File: src/rtl/rivyera_txarb_pkg.sv
// -----------------------------------------------------------------------------
// rivyera_txarb_pkg
//   Shared definitions for the RIVYERA TX arbiter slice:
//   - API field widths and the write command code. These mirror the values in
//     the SciEngines API constants header so the arbiter and the API output
//     register port agree on field sizes.
//   - FSM state encoding (ARB = 1'b0, BUSY = 1'b1).
//   - Width helper for the per-grant burst counter.
//
// Optional feature macro used by the arbiter: RIVYERA_TXARB_FIXED_PRIO_EN
// -----------------------------------------------------------------------------
package rivyera_txarb_pkg;

    localparam int C_LENGTH_ADDR_SLOT = 4;
    localparam int C_LENGTH_ADDR_FPGA = 4;
    localparam int C_LENGTH_ADDR_REG  = 8;
    localparam int C_LENGTH_CMD       = 8;
    localparam int C_LENGTH_DATA      = 64;

    localparam logic [C_LENGTH_CMD-1:0] CMD_WR = 8'h01;

    typedef logic [C_LENGTH_ADDR_REG-1:0] reg_addr_t;

    typedef enum logic {
        ARB  = 1'b0,
        BUSY = 1'b1
    } txarb_state_t;

    // The counter must be able to hold the value MAX_BURST itself.
    function automatic int burst_cnt_width(input int max_burst);
        return $clog2(max_burst + 1);
    endfunction

endpackage

File: src/rtl/rivyera_rr_pick.sv
// -----------------------------------------------------------------------------
// rivyera_rr_pick
//   Combinational rotating picker: returns the first asserted bit of valid_in
//   at or after ptr_in, wrapping around. Tie ptr_in to zero for strict
//   lowest-index priority.
//
// Ports:
//   valid_in   [NUM_REQ-1:0]  request vector
//   ptr_in     [IDX_W-1:0]    search start index
//   onehot_out [NUM_REQ-1:0]  one-hot winner (0 when no request)
//   idx_out    [IDX_W-1:0]    winner index (0 when no request)
//   any_out                   at least one request present
// -----------------------------------------------------------------------------
module rivyera_rr_pick #(
    parameter int NUM_REQ = 4,
    parameter int IDX_W   = 2
) (
    input  logic [NUM_REQ-1:0] valid_in,
    input  logic [IDX_W-1:0]   ptr_in,
    output logic [NUM_REQ-1:0] onehot_out,
    output logic [IDX_W-1:0]   idx_out,
    output logic               any_out
);

    int cand;

    // NOTE: every output of a combinational block gets a default before any
    // conditional assignment; a path that leaves one unassigned infers a latch.
    always_comb begin
        onehot_out = '0;
        idx_out    = '0;
        any_out    = 1'b0;
        cand       = 0;
        for (int off = 0; off < NUM_REQ; off++) begin
            cand = (int'(ptr_in) + off) % NUM_REQ;
            if (!any_out && valid_in[cand[IDX_W-1:0]]) begin
                any_out                        = 1'b1;
                onehot_out[cand[IDX_W-1:0]]    = 1'b1;
                idx_out                        = cand[IDX_W-1:0];
            end
        end
    end

endmodule

File: src/rtl/rivyera_tx_arbiter.sv
// -----------------------------------------------------------------------------
// rivyera_tx_arbiter
//   Shares the RIVYERA API output register port between NUM_REQ requesters.
//   Packet-locked arbitration: once granted, a requester owns the port until
//   it presents a word with req_last_in set, or until MAX_BURST words have
//   been accepted. One ARB cycle separates consecutive grants.
//
//   Default build: round-robin, search starts one past the last owner.
//   RIVYERA_TXARB_FIXED_PRIO_EN defined: strict priority, lowest index wins;
//   MAX_BURST still bounds how long one requester holds the port.
//
// Ports:
//   api_clk_in / api_rst_n_in  clock, asynchronous active-low reset
//   req_valid_in/last_in       per-requester word valid / last word of packet
//   req_ready_out              per-requester word accepted this cycle
//   req_slot/fpga/reg/cmd/data packed per-requester fields, requester i at slice i
//   grant_out                  one-hot current owner, 0 when idle
//   api_o_clk_out              forwarded api_clk_in
//   api_o_rfd_in               API ready-for-data
//   api_o_*_out                registered API word fields
//   api_o_wr_en_out            registered write strobe, one clock after accept
// -----------------------------------------------------------------------------
module rivyera_tx_arbiter
    import rivyera_txarb_pkg::*;
#(
    parameter int NUM_REQ      = 4,
    parameter int MAX_BURST    = 16,
    parameter int SRC_REG_BASE = 0
) (
    input  logic                                     api_clk_in,
    input  logic                                     api_rst_n_in,

    input  logic [NUM_REQ-1:0]                       req_valid_in,
    input  logic [NUM_REQ-1:0]                       req_last_in,
    output logic [NUM_REQ-1:0]                       req_ready_out,
    input  logic [NUM_REQ*C_LENGTH_ADDR_SLOT-1:0]    req_slot_in,
    input  logic [NUM_REQ*C_LENGTH_ADDR_FPGA-1:0]    req_fpga_in,
    input  logic [NUM_REQ*C_LENGTH_ADDR_REG-1:0]     req_reg_in,
    input  logic [NUM_REQ*C_LENGTH_CMD-1:0]          req_cmd_in,
    input  logic [NUM_REQ*C_LENGTH_DATA-1:0]         req_data_in,
    output logic [NUM_REQ-1:0]                       grant_out,

    output logic                                     api_o_clk_out,
    input  logic                                     api_o_rfd_in,
    output logic [C_LENGTH_ADDR_SLOT-1:0]            api_o_tgt_slot_out,
    output logic [C_LENGTH_ADDR_FPGA-1:0]            api_o_tgt_fpga_out,
    output logic [C_LENGTH_ADDR_REG-1:0]             api_o_tgt_reg_out,
    output logic [C_LENGTH_CMD-1:0]                  api_o_tgt_cmd_out,
    output logic [C_LENGTH_ADDR_REG-1:0]             api_o_src_reg_out,
    output logic [C_LENGTH_CMD-1:0]                  api_o_src_cmd_out,
    output logic [C_LENGTH_DATA-1:0]                 api_o_data_out,
    output logic                                     api_o_wr_en_out
);

    localparam int IDX_W = $clog2(NUM_REQ);
    localparam int CNT_W = burst_cnt_width(MAX_BURST);

    txarb_state_t        state, state_nxt;
    logic [IDX_W-1:0]    gidx;
    logic [IDX_W-1:0]    ptr;
    logic [CNT_W-1:0]    cnt;

    logic [NUM_REQ-1:0]  pick_onehot;
    logic [IDX_W-1:0]    pick_idx;
    logic                pick_any;

    logic                accept;
    logic                rel;

    assign api_o_clk_out = api_clk_in;

    // ------------------------------------------------------------------
    // Winner selection
    // ------------------------------------------------------------------
    rivyera_rr_pick #(
        .NUM_REQ (NUM_REQ),
        .IDX_W   (IDX_W)
    ) u_pick (
        .valid_in   (req_valid_in),
        .ptr_in     (ptr),
        .onehot_out (pick_onehot),
        .idx_out    (pick_idx),
        .any_out    (pick_any)
    );

    // ------------------------------------------------------------------
    // Accept / release
    // ------------------------------------------------------------------
    assign accept = (state == BUSY) && req_valid_in[gidx] && api_o_rfd_in;

    // The count compare uses the pre-increment value: this accept is the
    // MAX_BURST-th when cnt already holds MAX_BURST-1. A word that is both
    // last and the burst limit releases once, like any other release.
    assign rel = accept && (req_last_in[gidx] || (cnt == CNT_W'(MAX_BURST - 1)));

    // Only the owner can see ready, and only on a real accept.
    assign req_ready_out = accept ? grant_out : '0;

    // ------------------------------------------------------------------
    // FSM
    // ------------------------------------------------------------------
    always_comb begin
        state_nxt = state;
        case (state)
            ARB:     if (pick_any) state_nxt = BUSY;
            BUSY:    if (rel)      state_nxt = ARB;
            default:               state_nxt = ARB;
        endcase
    end

    // NOTE: sequential state uses non-blocking assignments so every register
    // samples pre-edge values regardless of statement order.
    always_ff @(posedge api_clk_in or negedge api_rst_n_in) begin
        if (!api_rst_n_in) begin
            state     <= ARB;
            grant_out <= '0;
            gidx      <= '0;
            cnt       <= '0;
        end else begin
            state <= state_nxt;
            if (state == ARB && pick_any) begin
                grant_out <= pick_onehot;
                gidx      <= pick_idx;
            end else if (rel) begin
                grant_out <= '0;
                cnt       <= '0;
            end else if (accept) begin
                cnt <= cnt + 1'b1;
            end
        end
    end

`ifdef RIVYERA_TXARB_FIXED_PRIO_EN
    // Strict priority: search always starts at requester 0.
    assign ptr = '0;
`else
    // Round-robin: after a release the search starts one past the owner.
    always_ff @(posedge api_clk_in or negedge api_rst_n_in) begin
        if (!api_rst_n_in) begin
            ptr <= '0;
        end else if (rel) begin
            ptr <= (gidx == IDX_W'(NUM_REQ - 1)) ? '0 : gidx + 1'b1;
        end
    end
`endif

    // ------------------------------------------------------------------
    // API output register: fields load on accept and hold otherwise, so the
    // strobe trails the accept by exactly one clock.
    // ------------------------------------------------------------------
    always_ff @(posedge api_clk_in or negedge api_rst_n_in) begin
        if (!api_rst_n_in) begin
            api_o_tgt_slot_out <= '0;
            api_o_tgt_fpga_out <= '0;
            api_o_tgt_reg_out  <= '0;
            api_o_tgt_cmd_out  <= '0;
            api_o_src_reg_out  <= '0;
            api_o_src_cmd_out  <= CMD_WR;
            api_o_data_out     <= '0;
            api_o_wr_en_out    <= 1'b0;
        end else begin
            api_o_wr_en_out <= accept;
            if (accept) begin
                api_o_tgt_slot_out <= req_slot_in[gidx*C_LENGTH_ADDR_SLOT +: C_LENGTH_ADDR_SLOT];
                api_o_tgt_fpga_out <= req_fpga_in[gidx*C_LENGTH_ADDR_FPGA +: C_LENGTH_ADDR_FPGA];
                api_o_tgt_reg_out  <= req_reg_in[gidx*C_LENGTH_ADDR_REG +: C_LENGTH_ADDR_REG];
                api_o_tgt_cmd_out  <= req_cmd_in[gidx*C_LENGTH_CMD +: C_LENGTH_CMD];
                api_o_src_reg_out  <= reg_addr_t'(SRC_REG_BASE) + reg_addr_t'(gidx);
                api_o_src_cmd_out  <= CMD_WR;
                api_o_data_out     <= req_data_in[gidx*C_LENGTH_DATA +: C_LENGTH_DATA];
            end
        end
    end

endmodule
File: config.mk
export PLATFORM = asap7
export DESIGN_NAME = rivyera_tx_arbiter
export DESIGN_NICKNAME = d
export VERILOG_FILES = /design/src/rtl/rivyera_txarb_pkg.sv /design/src/rtl/rivyera_rr_pick.sv /design/src/rtl/rivyera_tx_arbiter.sv
export SDC_FILE = /design/constraint.sdc
export NUM_CORES = 1
export LEC_CHECK = 0
export ABC_CLOCK_PERIOD_IN_PS = 400
export BUFFER_PORTS_ARGS = -buffer_cell BUFx3_ASAP7_75t_R
export CAP_MARGIN = 10
export CORE_MARGIN = 1
export CORE_UTILIZATION = 49
export CORNER = TC
export CTS_BUF_LIST = BUFx8_ASAP7_75t_R
export CTS_CLUSTER_SIZE = 24
export DETAILED_ROUTE_END_ITERATION = 6
export PLACE_DENSITY = 0.84
export REMOVE_ABC_BUFFERS = 1
export SETUP_SLACK_MARGIN = 20.0
export SLEW_MARGIN = 0
export SYNTH_ARGS = -nofsm -noshare
export SYNTH_HDL_FRONTEND = slang
export SYNTH_SLANG_ARGS = --single-unit
File: constraint.sdc
# times in ps, capacitances in fF
create_clock -name api_clk_in -period 400 [get_ports api_clk_in]
set_input_delay 20 -clock api_clk_in [delete_from_list [all_inputs] [get_ports api_clk_in]]
set_output_delay 20 -clock api_clk_in [all_outputs]
set_load 5 [all_outputs]
File: asap7_excerpts/config.mk
# Excerpt of asap7/config.mk
# A value set with ?= is a default, which the design's own settings replace.
export DONT_USE_CELLS          = *x1p*_ASAP7* *xp*_ASAP7*
export DONT_USE_CELLS          += SDF* ICG*
export PLACE_DENSITY ?= 0.60
export MIN_ROUTING_LAYER       ?= M2
export MIN_CLK_ROUTING_LAYER   ?= M4
export MAX_ROUTING_LAYER       ?= M7
File: asap7_excerpts/tech.lef
# Excerpt of asap7/lef/asap7_tech_1x_201209.lef
LAYER M1
  TYPE ROUTING ;
  DIRECTION VERTICAL ;
  PITCH 0.036 ;
  WIDTH 0.018 ;
END M1
LAYER M2
  TYPE ROUTING ;
  DIRECTION HORIZONTAL ;
  WIDTH 0.018 ;
  PITCH 0.045 0.036 ;
END M2
LAYER M3
  TYPE ROUTING ;
  DIRECTION VERTICAL ;
  PITCH 0.036 ;
  WIDTH 0.018 ;
END M3
LAYER M4
  TYPE ROUTING ;
  DIRECTION HORIZONTAL ;
  PITCH 0.048 ;
  WIDTH 0.024 ;
END M4
LAYER M5
  TYPE ROUTING ;
  DIRECTION VERTICAL ;
  PITCH 0.048 ;
  WIDTH 0.024 ;
END M5
LAYER M6
  TYPE ROUTING ;
  DIRECTION HORIZONTAL ;
  PITCH 0.064 ;
  WIDTH 0.032 ;
END M6
LAYER M7
  TYPE ROUTING ;
  DIRECTION VERTICAL ;
  PITCH 0.064 ;
  WIDTH 0.032 ;
  TYPE ROUTING ;
  DIRECTION VERTICAL ;
END M7
# Excerpt of asap7/lef/asap7sc7p5t_28_R_1x_220121a.lef
SITE asap7sc7p5t
  CLASS CORE ;
  SIZE 0.054 BY 0.270 ;
END asap7sc7p5t
File: asap7_excerpts/setRC.tcl
# Excerpt of asap7/setRC.tcl
# kohm/um and fF/um, for estimates until the routed wires are extracted.
set_layer_rc -layer M2 -resistance 4.62311E-02 -capacitance 1.84542E-01
set_layer_rc -layer M3 -resistance 3.63251E-02 -capacitance 1.53955E-01
set_layer_rc -layer M4 -resistance 2.03083E-02 -capacitance 1.89434E-01
set_layer_rc -layer M5 -resistance 1.93005E-02 -capacitance 1.71593E-01
set_layer_rc -layer M6 -resistance 1.18619E-02 -capacitance 1.76146E-01
set_layer_rc -layer M7 -resistance 1.25311E-02 -capacitance 1.47030E-01
set_wire_rc -signal -resistance 3.23151E-02 -capacitance 1.73323E-01
set_wire_rc -clock -resistance 5.13971E-02 -capacitance 1.44549E-01
File: asap7_excerpts/cells.lib
/* Excerpt of the cell library that the flow read, with its values unchanged. It holds, for a
   selection of cell families, the type with the most total area after synthesis. Units and nominal
   conditions, the same in each file, are given once. Other cells, attributes and tables are
   omitted. */
/* asap7/lib/NLDM/asap7sc7p5t_OA_RVT_TT_nldm_211120.lib.gz */
library (asap7sc7p5t_OA_RVT_TT_nldm_211120) {
  delay_model : table_lookup;
  capacitive_load_unit (1,ff);
  leakage_power_unit : "1pW";
  time_unit : "1ps";
  voltage_unit : "1V";
  input_threshold_pct_fall : 50;
  input_threshold_pct_rise : 50;
  nom_temperature : 25;
  nom_voltage : 0.7;
  output_threshold_pct_fall : 50;
  output_threshold_pct_rise : 50;
  slew_lower_threshold_pct_fall : 10;
  slew_lower_threshold_pct_rise : 10;
  slew_upper_threshold_pct_fall : 90;
  slew_upper_threshold_pct_rise : 90;
  operating_conditions (PVT_0P7V_25C) {
    process : 1;
    temperature : 25;
    voltage : 0.7;
  }
  cell (OA211x2_ASAP7_75t_R) {
    area : 0.11664;
    leakage_power () {
      value : 158.446;
    }
    pin (Y) {
      direction : output;
      function : "(A1 * B * C) + (A2 * B * C)";
    }
    pin (A1) {
      direction : input;
      capacitance : 0.488092;
    }
    pin (A2) {
      direction : input;
      capacitance : 0.516908;
    }
    pin (B) {
      direction : input;
      capacitance : 0.393812;
    }
    pin (C) {
      direction : input;
      capacitance : 0.404454;
    }
  }
}
/* asap7/lib/NLDM/asap7sc7p5t_SEQ_RVT_TT_nldm_220123.lib */
library (asap7sc7p5t_SEQ_RVT_TT_nldm_220123) {
  cell (DFFASRHQNx1_ASAP7_75t_R) {
    area : 0.37908;
    leakage_power () {
      value : 288.555;
    }
    pin (QN) {
      direction : output;
      function : "IQN";
    }
    pin (CLK) {
      direction : input;
      capacitance : 0.462899;
    }
    pin (D) {
      direction : input;
      capacitance : 0.561679;
    }
    pin (RESETN) {
      direction : input;
      capacitance : 0.73979;
    }
    pin (SETN) {
      direction : input;
      capacitance : 1.07945;
    }
    ff (IQN,IQNN) {
      clear : "!SETN";
      clocked_on : "CLK";
      next_state : "!D";
      preset : "!RESETN";
    }
  }
}
/* asap7/lib/NLDM/asap7sc7p5t_SIMPLE_RVT_TT_nldm_211120.lib.gz */
library (asap7sc7p5t_SIMPLE_RVT_TT_nldm_211120) {
  cell (NAND2x1_ASAP7_75t_R) {
    area : 0.08748;
    leakage_power () {
      value : 91.2355;
    }
    pin (Y) {
      direction : output;
      function : "(!A) + (!B)";
    }
    pin (A) {
      direction : input;
      capacitance : 0.990183;
    }
    pin (B) {
      direction : input;
      capacitance : 0.990331;
    }
  }
}
---- Use of the excerpt's cells after synthesis ----
cells by type
  cell type         number  area of all instances (um^2)
  DFFASRHQNx1       105     39.803
  OA211x2           183     21.345
  NAND2x1           185     16.184
  other types (24)  618     43.653
  all cells         1,091   120.985

==> impl_metrics.tcl <==
set metrics [dict create \
    synth_seq_cells 105 \
    cp.arrival_ps 459 \
    drt_iter0_drc 299 \
    use_m3 0.2854 \
    drv_slew 0 \
    finalCriticalPeriod_ps 400.2 \
    die_w_um 17.71 \
    die-area_um2 313.8 \
    overflow 0 \
    cpPeakStageDelay_ps 83 \
    p_leak_nw 153.2 \
    synth_largest_area_cell "DFFASRHQNx1" \
    finalSetupViolations 1 \
    viasPerCell 6.404 \
    io_pins 477 \
    postSynthAreaPerCell_um2 0.1109 \
    async_flop_share 1.000 \
    yosysSeqAreaShare 0.3290 \
    ff_latch_area_um2 39.80 \
    p_per_area_nw_per_um2 15750 \
    violations "setup timing" \
    path_delay_family "buffers and inverters" \
    synthTopCellsByArea "DFFASRHQNx1, OA211x2, NAND2x1" \
    grt_pass1_wl_mm 5.956 \
    cts_tree "built" \
    grt_usage 0.1451 \
    synthFlopType "DFFASRHQNx1" \
    synth_common_cells "INVx1, NAND2x1, OA211x2" \
    clk_pin_slew_ps 22 \
    fmax_mhz 2499 \
    die_y_um 17.71 \
    grt.busiest_layer "M3" \
    ys_types 27 \
    drt_wl_total_mm 3.806 \
    ys_warn_count 1 \
    area_growth_pct 54.87 \
    tightest_slew_ps 308.2 \
    grt_pass1_vias 12410 \
    hpwl_mm 2.682 \
    ir_drop_mv 9.725 \
    grt_max_degree 131 \
    synth_top_area_frac 0.3290 \
    hp-class "input port to register" \
    final_nets 2242 \
    vias 12800 \
    crit_buf_inv 4 \
    wl_per_cell_um 1.905 \
    fin_util 0.7774 \
    worstPathCellList "BUFx3 > BUFx10 > OA211x2 > BUFx2 > OR3x1 > BUFx2 > OAI21x1" \
    min_period_over_period 1.000 \
    cpMostUsedCell "BUFx2" \
    setup-tns-final_ps -0.1679 \
    m2_usage 0.2766 \
    drive_gt1_frac 0.5159 \
    core_area_um2 241.0 \
    synth_most_common_cell "INVx1" \
    drt-m2-wl_mm 1.064 \
    wl_m4_um 617 \
    clk-insertion-delay-late_ps 76 \
    hold_viol_final 0 \
    grt_use_m4 0.07654 \
    multiInputGateArea_um2 61.22 \
    skew_ps 2.868 \
    wl_m3_mm 1.792 \
    port_buffers 462 \
    floorplan.initialDensity 0.5020 \
    critical_path.max_fanout 130 \
    rsz0062_at_grt "yes" \
    status "finished, violations left" \
    netlist_instances 1091 \
    worst_setup_path_end_kind "register" \
    relSlewSlack 0.03676 \
    first_pass_iters 5 \
    dp_cells 1702 \
    drv_cap 0 \
    cp-start-kind "register" \
    slowest_stage "OA211x2" \
    fin_cells 1998 \
    antennaDiodeCount 0 \
    syn-cell-area_um2 121.0 \
    p_total_w 0.002950 \
    rows 57 \
    timing.final.ws_setup_ps -0.1679 \
    finalWeightedCongestion 0.5853 \
    drc 0 \
    critPathRequiredTime_ps 459 \
    postRouteAntennaNets 0 \
    path_class "register to register" \
    fillers 1114 \
]
worst paths after layout:
check,cells past startpoint,endpoint,slack (ps),from
min in group asynchronous,5,api_o_data_out[35]$_DFFE_PN0P_,6,api_rst_n_in
worst max register to register,7,api_o_data_out[52]$_DFFE_PN0P_,-0.2,gidx[0]$_DFFE_PN0P_
worst min-delay path,6,api_o_data_out[1]$_DFFE_PN0P_,6,req_data_in[65]
worst max-delay path,7,api_o_data_out[52]$_DFFE_PN0P_,-0.2,gidx[0]$_DFFE_PN0P_
max in group asynchronous,5,cnt[4]$_DFFE_PN0P_,338,api_rst_n_in
worst min register to register,1,api_o_data_out[34]$_DFFE_PN0P_,55,api_o_data_out[34]$_DFFE_PN0P_
tightest hold or removal path, cell delays in order:
cell	delay, ps
BUFx3	14
INVx1	6
OA211x2	23
OR3x1	15
BUFx2	17
OAI21x1	7
power by group:
part           total, W  leakage [nW]  internal [W]  switching, W
clock          0.000239          3.64      0.000120      0.000119
sequential     0.000649          17.9      0.000526      0.000123
combinational   0.00206           132       0.00101       0.00106
total           0.00295           153       0.00165       0.00130
cell families after synthesis:
family,Yosys count,share of synthesized area
buffers and inverters,383,0.1643
AOI/OAI and AO/OA,300,0.2871
other,2,0.0007231
DFF,105,0.3290
and+or+nand+nor,300,0.2176
xor gates and xnor gates,1,0.001326
stage by stage:
| step | hold WS, ps | worst slack (ps) | instance area, µm² |
|---|---|---|---|
| 2_1_floorplan | -1.163 | -1712 | 118.8 |
| 3_3_place_gp | 39.09 | 64.90 | 164.3 |
| 3_5_place_dp | 39.09 | 60.73 | 164.3 |
| 4_1_cts | 4.106 | 38.08 | 187.2 |
| 5_1_grt | 4.454 | 15.56 | 187.4 |
| 6_report | 5.534 | -0.1679 | 187.4 |
sequential cells by signal (all words and copies together), names as in the netlist:
register,count
api_o_data_out,64
api_o_src_reg_out,2
api_o_tgt_fpga_out,4
api_o_tgt_cmd_out,8
cnt,5
api_o_tgt_reg_out,8
api_o_tgt_slot_out,4
gidx,2
state,1
api_o_wr_en_out,1
grant_out,4
ptr,2
layer usage:
layer	part of all wire	up-vias
M1	-	4949
M2	0.28	6411
M3	0.47	1137
M4	0.16	294
M5	0.086	4
M6	0.0011	0
M7	0	-
area by class of cell:
class | count | share of cell area
multi-input combinational | 601 | 0.3267
sequential | 105 | 0.2124
timing repair buffer | 752 | 0.3331
tie | 119 | 0.02778
clock inverter | 6 | 0.002257
tap | 114 | 0.01774
inverter | 287 | 0.06731
clock buffer | 14 | 0.01261
placed cells by master, fill, tap and decap left out, drive strengths merged, types with 2 or more instances in the layout:
cell / instances
OR4: 2
AOI21: 2
DFFASRHQN: 105
AO32: 3
AO22: 3
TIELO: 13
AND2: 6
OA21: 5
OA211: 183
AND3: 4
OR2: 4
AND4: 2
BUF: 766
NOR2: 5
OAI21: 92
AO21: 10
TIEHI: 106
INV: 293
OR3: 91
NAND2: 185
what timing repair did:
item | in CTS | in global routing
endpoints found under the setup margin | 0 | 23
hold buffers | 275 | 0
endpoints found under the hold margin | 151 | 0
setup buffers | 0 | 2
No activity file was read; power rests on OpenSTA's default activity.
